**config.mk**
```make
export PLATFORM = ihp-sg13g2
export DESIGN_NAME = multicycle_ctrl
export DESIGN_NICKNAME = d
export VERILOG_FILES = /design/src/rtl/multicycle_ctrl.sv
export SDC_FILE = /design/constraint.sdc
export NUM_CORES = 1
export LEC_CHECK = 0
export BUFFER_PORTS_ARGS = -buffer_cell sg13g2_buf_2
export CORE_ASPECT_RATIO = 1.25
export CORE_MARGIN = 20
export CORE_UTILIZATION = 55
export CTS_BUF_LIST = sg13g2_buf_8 sg13g2_buf_16
export DETAILED_ROUTE_END_ITERATION = 12
export GPL_ROUTABILITY_DRIVEN = 0
export HOLD_SLACK_MARGIN = 0.08
export PLACE_DENSITY = 0.87
export SLEW_MARGIN = 20
export SYNTH_ARGS = -nofsm -noshare
export SYNTH_HDL_FRONTEND = slang
export SYNTH_SLANG_ARGS = --single-unit
```
**constraint.sdc**
```tcl
create_clock -name clk -period 3.2 [get_ports clk]
set_input_delay 0.8 -clock clk [delete_from_list [all_inputs] [get_ports clk]]
set_output_delay 0.8 -clock clk [all_outputs]
set_load 0.01 [all_outputs]
```
**src/rtl/multicycle_ctrl.sv**
```systemverilog
// multicycle_ctrl: Moore-style multi-cycle control FSM for the LEGv8 core.
// Sequences fetch/decode/exec/mem/writeback and counts retired instructions.
`default_nettype none

module multicycle_ctrl #(
  parameter int COUNT_W = 32
) (
  input  logic               clk,
  input  logic               rst_n,
  input  logic               run,
  input  logic [10:0]        opcode,
  input  logic               alu_zero,
  input  logic               imem_ready,
  input  logic               dmem_ready,
  output logic               imem_req,
  output logic               ir_write,
  output logic               pc_write,
  output logic               pc_src,
  output logic               reg2_loc,
  output logic               alu_src,
  output logic [3:0]         alu_op,
  output logic               dmem_read,
  output logic               dmem_write,
  output logic               mem_to_reg,
  output logic               reg_write,
  output logic               retire,
  output logic               illegal_op,
  output logic [COUNT_W-1:0] instr_count,
  output logic [2:0]         state
);

  typedef enum logic [2:0] {
    IDLE   = 3'd0,
    FETCH  = 3'd1,
    DECODE = 3'd2,
    EXEC   = 3'd3,
    MEM    = 3'd4,
    WB     = 3'd5
  } state_t;

  typedef enum logic [3:0] {
    C_ADD  = 4'd0,
    C_SUB  = 4'd1,
    C_AND  = 4'd2,
    C_ORR  = 4'd3,
    C_LDUR = 4'd4,
    C_STUR = 4'd5,
    C_CBZ  = 4'd6,
    C_B    = 4'd7,
    C_ILL  = 4'd8
  } cls_t;

  state_t cur;
  cls_t   cls_r;
  cls_t   cls_dec;
  cls_t   cls_cur;
  logic   rearm;   // set by an illegal opcode; run must go low before fetching again

  always_comb begin
    cls_dec = C_ILL;
    if      (opcode == 11'h458)      cls_dec = C_ADD;
    else if (opcode == 11'h658)      cls_dec = C_SUB;
    else if (opcode == 11'h450)      cls_dec = C_AND;
    else if (opcode == 11'h550)      cls_dec = C_ORR;
    else if (opcode == 11'h7C2)      cls_dec = C_LDUR;
    else if (opcode == 11'h7C0)      cls_dec = C_STUR;
    else if (opcode[10:3] == 8'hB4)  cls_dec = C_CBZ;
    else if (opcode[10:5] == 6'h05)  cls_dec = C_B;
  end

  // The class register is only loaded on DECODE exit, so DECODE itself uses the live decode.
  assign cls_cur = (cur == DECODE) ? cls_dec : cls_r;
  assign state   = cur;

  always_comb begin
    imem_req   = 1'b0;
    ir_write   = 1'b0;
    pc_write   = 1'b0;
    pc_src     = 1'b0;
    reg2_loc   = 1'b0;
    alu_src    = 1'b0;
    alu_op     = 4'b0000;
    dmem_read  = 1'b0;
    dmem_write = 1'b0;
    mem_to_reg = 1'b0;
    reg_write  = 1'b0;
    retire     = 1'b0;
    case (cur)
      FETCH: begin
        imem_req = 1'b1;
        ir_write = imem_ready;
      end
      DECODE: begin
        if (cls_dec == C_B) begin
          pc_write = 1'b1;
          pc_src   = 1'b1;
          retire   = 1'b1;
        end
      end
      EXEC: begin
        case (cls_cur)
          C_ADD:  alu_op = 4'b0010;
          C_SUB:  alu_op = 4'b0110;
          C_AND:  alu_op = 4'b0000;
          C_ORR:  alu_op = 4'b0001;
          C_LDUR, C_STUR: begin
            alu_op  = 4'b0010;
            alu_src = 1'b1;
          end
          C_CBZ: begin
            alu_op   = 4'b0111;
            pc_write = 1'b1;
            pc_src   = alu_zero;
            retire   = 1'b1;
          end
          default: alu_op = 4'b0000;
        endcase
      end
      MEM: begin
        dmem_read  = (cls_cur == C_LDUR);
        dmem_write = (cls_cur == C_STUR);
        if (cls_cur == C_STUR && dmem_ready) begin
          pc_write = 1'b1;
          retire   = 1'b1;
        end
      end
      WB: begin
        reg_write  = 1'b1;
        mem_to_reg = (cls_cur == C_LDUR);
        pc_write   = 1'b1;
        retire     = 1'b1;
      end
      default: ;
    endcase
    if ((cur == DECODE || cur == EXEC || cur == MEM || cur == WB) &&
        (cls_cur == C_STUR || cls_cur == C_CBZ))
      reg2_loc = 1'b1;
  end

  always_ff @(posedge clk or negedge rst_n) begin
    if (!rst_n) begin
      cur         <= IDLE;
      cls_r       <= C_ILL;
      illegal_op  <= 1'b0;
      rearm       <= 1'b0;
      instr_count <= '0;
    end else begin
      if (!run) rearm <= 1'b0;
      if (cur == DECODE) cls_r <= cls_dec;
      if (retire) begin
        instr_count <= instr_count + COUNT_W'(1);
        cur         <= run ? FETCH : IDLE;
      end else begin
        case (cur)
          IDLE:   if (run && !rearm) cur <= FETCH;
          FETCH:  if (imem_ready) cur <= DECODE;
          DECODE: begin
            if (cls_dec == C_ILL) begin
              illegal_op <= 1'b1;
              rearm      <= 1'b1;
              cur        <= IDLE;
            end else begin
              cur <= EXEC;
            end
          end
          EXEC:   cur <= (cls_r == C_LDUR || cls_r == C_STUR) ? MEM : WB;
          MEM:    if (dmem_ready) cur <= WB;
          WB:     cur <= IDLE;
          default: cur <= IDLE;
        endcase
      end
    end
  end

endmodule

`default_nettype wire

```
# Word-level counts from Yosys, hierarchy flattened
# Index checks and enable logic that the tools add are counted.
# Widths: inputs -> output; s select.
# op_classes
muxes	38
eq_ne	25
bitwise_logic	1
reduce_logical	15
n_addsub	1
# ops
operator	n
$eq 11x11->1 const B	6
$mux 4	9
$add 32x1->32 const B	1
$eq 4x3->1 const B	6
$mux 1	19
$mux 3	5
$pmux 3 s5	1
$pmux 3 s4	1
$ne 3x3->1 const B	3
$eq 8x8->1 const B	1
$eq 3x2->1 const B	2
$eq 3x3->1 const B	2
$eq 6x3->1 const B	1
$reduce_and 3->1	2
$logic_or 1x1->1	5
$eq 4x1->1 const B	1
$eq 4x2->1 const B	1
$eq 4x4->1 const B	1
$logic_not 4->1	1
$pmux 1 s4	1
$eq 3x1->1 const B	1
$logic_and 1x1->1	3
$logic_not 3->1	1
$reduce_or 3->1	1
5 further kinds	5
# word_totals
input_bits	17
output_inout_bits	51
elab_cells	85
ff_bits	41

# Depth between registers and ports, before layout
# Gate-level depths: netlist of run 1.
# depth
depth_word	16
depth_mapped	11
depth_no_buf	8

# Worst setup path before layout of run 1
# Ideal clock, no wire load.
# synth_path
kind	input port to output port
from	in opcode[5]
to	out retire
required_ns	2.400
n_path_buf	2
stages	9
arrival_ns	1.862
slack_ns	0.538
cell_sequence	or2_1 > nor4_2 > o21ai_1 > a22oi_1 > buf_4 > and4_2 > nor2_2 > inv_1 > buf_1
# synth_via
elab_chain_cells	14
elab_cells_between_ends	25
cone_classes	11 x eq/ne; 13 x mux; 1 x reduce/logical
# synth_rtl
element	line_no	rtl
from (decl)	11	input logic [10:0] opcode,
$eq 6x3->1	68	else if (opcode[10:5] == 6'h05) cls_dec = C_B;
$mux 4	68	
$mux 4	67	else if (opcode[10:3] == 8'hB4) cls_dec = C_CBZ;
$mux 4	66	else if (opcode == 11'h7C0) cls_dec = C_STUR;
$mux 4	65	else if (opcode == 11'h7C2) cls_dec = C_LDUR;
$mux 4	64	else if (opcode == 11'h550) cls_dec = C_ORR;
$mux 4	63	else if (opcode == 11'h450) cls_dec = C_AND;
$mux 4	62	else if (opcode == 11'h658) cls_dec = C_SUB;
$mux 4 (*)	61	if (opcode == 11'h458) cls_dec = C_ADD;
$mux 4 (*)	-	
named net cls_cur[0]	56	cls_t cls_cur;
$eq 4x3->1	122	if (cls_cur == C_STUR && dmem_ready) begin
$logic_and 1x1->1	122	
$mux 1	-	
$pmux 1 s4 (*)	-	
to (decl)	26	output logic retire,
# The timed path passes the listed nets; every way through them passes the cells marked *.

# Final worst setup path of run 1
# layout_path
from	in opcode[5]
to	out pc_write
# layout_via
elab_chain_cells	14
elab_cells_between_ends	25
cone_classes	11 x eq/ne; 13 x mux; 1 x reduce/logical
# layout_rtl
element	line_no	rtl
$eq 6x3->1	68	
$mux 4	68	
$mux 4	67	
$mux 4	66	
$mux 4	65	
$mux 4	64	
$mux 4	63	
$mux 4	62	
$mux 4 (*)	61	
$mux 4	-	
$eq 4x3->1	122	
$logic_and 1x1->1	122	
$mux 1	122	
$pmux 1 s4 (*)	88	case (cur)
to (decl)	17	output logic pc_write,
# Every way passes the cells marked *; elsewhere a longest branch is shown, timed or not.

==> results.toml, run 1 <==
[cells_and_area]
area_growth_pct = 19.8
fin_cells = 341
diodes = 0
final_area_um2 = 5070
layout_commonest_cell = "buf_2"
mostFrequentLayoutCells = "66 x buf_2, 41 x dfrbpq_1, 26 x inv_1"
layout-drive-gt1-share_pct = 28.2
fin_nets = 353
fin_util_pct = 68.5

[route]
wl_metal3_um = 3550
drt_wl_total_um = 8580
drt_first_pass_iters = 4
wl_metal4_um = 207
drc = 0
ant_nets = 0
first_iter_violations = 125
post_drt_via_cell_ratio = 5.80
wl_per_cell_um = 25.2
wl_metal2_um = 4830
vias = 1979

[sta]
totalNegativeSetupSlack_ps = 0
relSlewSlack_pct = 87.0
hold_viol_final = 0
finClkSkew_ps = 3.15
setup_slack_ps = 337
worst_pin_slew_ps = 327
rsz0062_at_grt = "false"
drv_fanout = 0
fmax_mhz = 349
timing.final.crit_share_pct = 89.5
slew_viol_final = 0
setup_viol = 0
min_period_ps = 2860

[global_routing]
antenna_found_initial = 0
grtUsageTotal_pct = 7.14
grt_max_degree = 9
overflow = 0
grt_pass1_vias = 1966
grt_pass1_wl_um = 12900

[cts]
htree_levels = 3
clkTransAtPathRegs_ps = 30
clock_latency_ps = 170
cts_buffers = 9
clockBufferDepth = 2
cts_tree = "done"
numClockSinks = 41
cts_hold_buffers = 0
cts_resized = 0
cts_setup_buffers = 0
cts-root-buf = "buf_8"

[die]
die-area_um2 = 16300
nWellTaps = 0
die_y_um = 138
row_count = 25
start_util_pct = 57.2
io_pins = 68
die_w_um = 118
core_area_um2 = 7390

[logic_synthesis]
synth_comb_area_leader = "simple AND/OR/NAND/NOR gates"
yosysTopAreaCell = "dfrbpq_1"
ys_warn_count = 1
synth.avg_cell_area_um2 = 16.7
ys_seq_elements = 41
synthMuxAreaShare_pct = 0.429
ys_seq_area_share_pct = 47.5
synth_area_um2 = 4230
synth_xor_area_share_pct = 11.3
syn_nets = 270
synth-compound-area-share_pct = 6.52
yosys.area.top_type_share_pct = 47.5
yosys.area_share.simple_pct = 29.1
yosysUniqueCellTypes = 39
synthFlopType = "dfrbpq_1"
synthTopCellsByArea = "dfrbpq_1 48%, xnor2_1 6.9%, xor2_1 4.5%, nor3_1 4.1%, nand2_1 2.9%"
synth_cells = 253

[worst_setup_path]
crit_fanout = 6
setup.worst_path.class = "input pin to output port"
cp-end-kind = "output port"
crit_arrival_ps = 2060
crit_required_ps = 2400
r2r_setup_slack_ps = 1130
worstSetupStartpointType = "input pin"

[placed_design]
port_buffers = 66
dp_slack_ps = 364
dpl.cell_count = 325
hpwl_um = 6930
dpl-instance-area_um2 = 4820

[pwr]
power.leakage_nw = 172
vdd.ir_drop.worst_mv = 4.04
powerDensity_nw_per_um2 = 274

[flow_run]
cap_violations = 0

[worst_hold_path]
hold_path_class = "flip-flop to flip-flop"

[status]
status = "finished, final reports clean"
worst max-delay path, cell delays in order:
cell      delay, ps
buf_2            70
or2_1           140
nor4_1          170
a221oi_1        140
a22oi_1         240
and4_2          270
nor2_2           60
inv_1            80
buf_2           110
metrics by stage:
step	total power [mW]	hold slack [ps]
6_report	1.39	282
5_1_grt	1.44	294
4_1_cts	1.39	284
3_5_place_dp	1.05	270
3_3_place_gp	1.04	265
2_1_floorplan	0.959	281
path summary, 6_finish.rpt:
kind                                 start               to  cells past startpoint
max in group asynchronous            rst_n   instr_count[5]                      4
max                              opcode[5]         pc_write                      9
min                        instr_count[31]  instr_count[31]                      1
max reg2reg                       state[1]  instr_count[17]                      9
min in group asynchronous            rst_n  instr_count[18]                      1
min reg2reg                instr_count[31]  instr_count[31]                      1
sequential cells by signal (all words and copies together), names as in the netlist:
| register | count |
|---|---|
| instr_count | 32 |
| cls_r | 4 |
| state | 3 |
| illegal_op | 1 |
| rearm | 1 |
synth_stat cells, types with 5 or more instances:
| master | n |
|---|---|
| dfrbpq_1 | 41 |
| xnor2_1 | 20 |
| inv_1 | 19 |
| nor3_1 | 19 |
| nand2_1 | 17 |
| nor2_1 | 14 |
| xor2_1 | 13 |
| nand3_1 | 11 |
| a21oi_1 | 9 |
| and2_1 | 9 |
| nand4_1 | 9 |
| nor2_2 | 9 |
| nand2b_1 | 6 |
| a21o_1 | 5 |
| nor2b_1 | 5 |
where the power goes:
| group | total, mW | internal [mW] | switching, mW |
|---|---|---|---|
| clock network | 0.344 | 0.213 | 0.131 |
| logic | 0.261 | 0.105 | 0.155 |
| registers | 0.783 | 0.754 | 0.0296 |
routing by layer:
layer   GRT usage, %  vias up  share of wire (%)
Metal5             0        -                  0
Metal4         0.172        0                2.4
Metal3          10.2       36                 41
Metal2          19.4      881                 56
Metal1             -     1062                  -
logic make-up after synthesis:
group / Yosys count
other: 1
DFF: 41
muxes: 1
and+or+nand+nor: 126
xor gates and xnor gates: 33
AOI/OAI and AO/OA: 25
buffers and inverters: 26
cell type report:
type                       instances  area, um2
clock buffer                       9        212
timing repair buffer              78        686
multi-input combinational        185       2000
fill                             377       2330
tie                                1       7.26
clock inverter                     7       38.1
sequential                        41       2010
inverter                          20        111
(Power assumes the default switching activity.)
==> run 2, diff against run 1 <==
Settings changed: CORE_UTILIZATION 55 to 35, PLACE_DENSITY 0.87 to 0.61.
==> run 2 against run 1 <==
Sequential power about the same. Clock power about the same. Via count decreased by 2.1%. Maximum frequency increased by 1.4%. Clock skew increased by 1.0 ps. Critical path depth unchanged. Critical path type unchanged.
==> results.toml, run 2 (synthesis gave the netlist of run 1 again) <==
[sta]
slew_viol_final = 0
hold_viol_final = 0
setup_slack_ps = 377
worst_pin_slew_ps = 350
setup_viol = 0
finClkSkew_ps = 4.16
fmax_mhz = 354
relSlewSlack_pct = 86.0
drv_fanout = 0
timing.final.crit_share_pct = 88.2
min_period_ps = 2820
rsz0062_at_grt = "false"
totalNegativeSetupSlack_ps = 0

[die]
die-area_um2 = 22500
io_pins = 68
row_count = 31
nWellTaps = 0
die_w_um = 138
start_util_pct = 36.8
core_area_um2 = 11500
die_y_um = 163

[worst_hold_path]
worstHoldStart = "instr_count[31]"
hold_path_class = "flip-flop to flip-flop"
holdPathStages = 1

[worst_setup_path]
crit_required_ps = 2400
crit_arrival_ps = 2020
crit_chain = "buf_2, and3_1, and2_1, a221oi_1, a22oi_1, buf_1, or3_2, a21oi_1, buf_2"
timing.rr.start = "state[1]"
crit_family = "compound AO/OA/AOI/OAI gates"
crit_cells = 9
crit_fanout = 6
slowest_delay_ps = 200
cp-end-kind = "output port"
setup.worst_path.class = "input pin to output port"
cpMostUsedCell = "buf_2"
cp_slowest_cell = "a22oi_1"
cp_num_buf_inv = 3
cp-startpoint = "opcode[8]"
reg2regPathDepth = 9
worstSetupStartpointType = "input pin"

[global_routing]
overflow = 0
grt_pass1_wl_um = 13200
antenna_found_initial = 0
grtUsageTotal_pct = 5.29
grt_pass1_vias = 2031
grt_max_degree = 9

[placed_design]
port_buffers = 66
dpl.cell_count = 325
dp_slack_ps = 373
dpl-instance-area_um2 = 4820
hpwl_um = 6980

[cells_and_area]
fin_nets = 353
largest_reg_flops = 32
layout_commonest_cell = "buf_2"
fin_cells = 341
mostFrequentLayoutCells = "66 x buf_2, 41 x dfrbpq_1, 26 x inv_1"
diodes = 0
area_growth_pct = 19.8
n_fill_cell = 716
final_area_um2 = 5070
layout-drive-gt1-share_pct = 28.2
regMostFlops = "instr_count"

[route]
vias = 1938
drc = 0
ant_nets = 0
wl_metal2_um = 4590
first_iter_violations = 101
post_drt_via_cell_ratio = 5.68
drt_wl_total_um = 8530
wl_metal4_um = 33
wl_metal3_um = 3910
drt_first_pass_iters = 4
wl_per_cell_um = 25.0

[cts]
cts_setup_buffers = 0
cts-root-buf = "buf_8"
cts_buffers = 9
cts_resized = 0
numClockSinks = 41
clkTransAtPathRegs_ps = 30
htree_levels = 3
cts_tree = "done"
clock_latency_ps = 170
cts_hold_buffers = 0
clockBufferDepth = 2

[pwr]
power.leakage_nw = 420
vdd.ir_drop.worst_mv = 1.62
powerDensity_nw_per_um2 = 274
p_total_mw = 1.39

[status]
status = "finished, final reports clean"

[flow_run]
cap_violations = 0
[run 2: cell counts in the layout (fill, tap and decap cells not counted)]
No cell type changed its count.
[run 2: path summary, 6_finish.rpt]
check | slack [ps] | endpoint
setup / recovery | 380 | alu_op[2]
hold / removal | 270 | instr_count[31]
setup reg to reg | 1190 | instr_count[16]
hold reg to reg | 270 | instr_count[31]
max in group asynchronous | 1800 | cls_r[3]
min in group asynchronous | 870 | instr_count[30]
[run 2: routing by layer]
metal   global-route usage (%)  share of wire (%)  vias to the layer above
Metal1                       -                  -                     1061
Metal2                    13.3                 54                      869
Metal3                    8.53                 46                        8
Metal4                       0               0.39                        0
Metal5                       0                  0                        -
[run 2: layout make-up]
cell class | instances | area (um2) | share of cell area [%]
clock buffers | 9 | 212 | 4.19
clock inverters | 7 | 38.1 | 0.752
inverters | 20 | 111 | 2.18
multi-input cells | 185 | 2000 | 39.5
flip-flops and latches | 41 | 2010 | 39.6
tie cells | 1 | 7.26 | 0.143
repair buffers | 78 | 686 | 13.5
[run 2: report_power, final]
group,switching (mW),total [mW],internal (mW)
registers,0.0305,0.784,0.754
clock network,0.131,0.344,0.213
logic,0.156,0.261,0.105
total,0.317,1.39,1.07
[run 2: metrics by stage]
stage,utilization (%),hold WS (ps)
finish,44.1,272
global route,44.1,283
CTS,44.1,276
detailed placement,42.0,271
global placement,42.0,268
floorplan,-,281
==> run 3, diff against run 2 <==
Settings changed: ABC_AREA set to 1.
==> run 3 against run 2 <==
Sequential power grew 5.6%. Via count is 7.1% higher. Clock-buffer cell count unchanged. Die area decreased by 0.34%. Sequential cell count stayed put. Core utilization grew 0.39 points. Critical endpoint is now retire. Critical path depth is 4 higher.
==> results.toml, run 3 <==
[route]
wl_per_cell_um = 22.5
vias = 2076
post_drt_via_cell_ratio = 5.49
drt_first_pass_iters = 4
drc = 0
drt_wl_total_um = 8520
ant_nets = 0
first_iter_violations = 78

[cells_and_area]
n_fill_cell = 722
fin_cells = 378
diodes = 0
regMostFlops = "instr_count"
layout-drive-gt1-share_pct = 26.5
layout_commonest_cell = "buf_2"
area_growth_pct = 20.9
fin_nets = 390
largest_reg_flops = 32
mostFrequentLayoutCells = "66 x buf_2, 49 x inv_1, 41 x dfrbpq_1"

[logic_synthesis]
synthTopCellsByArea = "dfrbpq_1 48%, nand2_1 6.4%, nor2_1 6.4%, inv_1 5.4%, xnor2_1 5.2%"
ys_warn_count = 1
synth.avg_cell_area_um2 = 14.5
yosys.cell_count.top_type = "inv_1"
ys_seq_elements = 41
ys_seq_area_share_pct = 47.7
synth_cells = 291
synth_area_um2 = 4210
syn_nets = 308
yosys.area.top_type_share_pct = 47.7
synth_common_cells = "42 x inv_1, 41 x dfrbpq_1, 37 x nand2_1, 37 x nor2_1, 19 x nand3_1"
yosysUniqueCellTypes = 30
yosysTopAreaCell = "dfrbpq_1"
synthFlopType = "dfrbpq_1"

[sta]
relSlewSlack_pct = 89.0
finClkSkew_ps = 1.22
worst_pin_slew_ps = 275
min_period_ps = 2850
slew_viol_final = 0
drv_fanout = 0
timing.final.crit_share_pct = 89.1
totalNegativeSetupSlack_ps = 0
hold_viol_final = 0
fmax_mhz = 351
rsz0062_at_grt = "false"
setup_viol = 0
whs_ps = 288

[cts]
htree_levels = 3
cts_buffers = 9
numClockSinks = 41
clockBufferDepth = 2
cts_resized = 0
cts_setup_buffers = 0
clock_latency_ps = 170
cts_tree = "done"
clkTransAtPathRegs_ps = 30
cts-root-buf = "buf_8"
cts_hold_buffers = 0

[pwr]
powerDensity_nw_per_um2 = 296
power.leakage_nw = 416
vdd.ir_drop.worst_mv = 2.56

[global_routing]
antenna_found_initial = 0
grtUsageTotal_pct = 5.39
grt_pass1_vias = 2157
grt_pass1_wl_um = 13400
grt_max_degree = 9
overflow = 0

[placed_design]
dpl.cell_count = 362
port_buffers = 66
hpwl_um = 7100

[die]
nWellTaps = 0
core_area_um2 = 11400
die-area_um2 = 22400
io_pins = 68
die_y_um = 163
die_w_um = 138
start_util_pct = 36.9
row_count = 31

[flow_run]
cap_violations = 0

[worst_setup_path]
setup.worst_path.class = "input pin to output port"
cpMostUsedCell = "nand2_1"
crit_family = "simple AND/OR/NAND/NOR gates"
crit_arrival_ps = 2050
crit_required_ps = 2400
cp-end-kind = "output port"
cp_slowest_cell = "nor3_2"
crit_fanout = 5
worstSetupStartpointType = "input pin"
slowest_delay_ps = 200
cp_num_buf_inv = 4
crit_chain = "buf_2, inv_1, nand2_1, inv_1, nand2_1, nor3_1, nor2_1, nand2_1, nand2_1, nor3_2, nor2b_1, nand2_2, buf_2"

[status]
status = "finished, final reports clean"

[worst_hold_path]
hold_path_class = "flip-flop to flip-flop"
## run 3: layer usage
layer,routed length [um],global-route usage (%),vias to the layer above
Metal1,-,-,1112
Metal2,4630,13.5,950
Metal3,3840,8.66,14
Metal4,44,0,0
Metal5,0,0,-
## run 3: final cells by class
class	instances	area [um2]	share of cell area [%]
Multi-Input combinational cell	200	1900	37.4
Clock buffer	9	212	4.17
Clock inverter	7	38.1	0.749
Sequential cell	41	2010	39.5
Inverter	46	261	5.14
Timing Repair Buffer	74	657	12.9
Tie cell	1	7.26	0.143
## run 3: power breakdown
part           total, mW  internal, mW  switching (mW)
Combinational      0.327         0.127           0.200
Sequential         0.828         0.791          0.0366
Clock              0.352         0.213           0.139
## run 3: cells by family (layout without fill, tap and decap cells)
group | count (synthesis) | count (layout) | synth area share, %
xor+xnor | 22 | 22 | 7.59
flops | 41 | 41 | 47.7
buf+inv | 49 | 136 | 6.90
simple gates | 155 | 155 | 32.3
compound gates | 23 | 23 | 5.30
other cells | 1 | 1 | 0.172
## run 3: final timing paths
kind	cells past startpoint	slack, ps	to	from
min in group asynchronous	1	840	instr_count[27]	rst_n
hold reg to reg	1	290	illegal_op	illegal_op
setup / recovery	13	350	retire	opcode[5]
max in group asynchronous	4	1700	instr_count[1]	rst_n
hold / removal	1	290	illegal_op	illegal_op
setup reg to reg	17	1120	instr_count[31]	state[1]
## run 3: per-stage QoR
step                      cell area, um2  utilization, %  setup WS [ps]  power (mW)
after floorplan                     4210               -            590        1.04
after global placement              4840            42.3            372        1.17
after detailed placement            4840            42.3            342        1.17
after CTS                           5090            44.5            334        1.52
after global routing                5090            44.5            184        1.59
final                               5090            44.5            350        1.51
## run 3: worst reg2reg max path, stage delays in order, from the launching register on
cell and delay, ps:
dfrbpq_1 220, inv_2 50, nor2_2 50, inv_2 40, nor2_2 120, inv_4 60, nor2_2 70, nand3_1 140
nand2_2 70, nand2_2 80, nor3_2 160, nor2b_1 90, nand2_2 80, buf_1 190, nand3_1 220, nor3_2 160
nand3_1 100, nand2_1 50
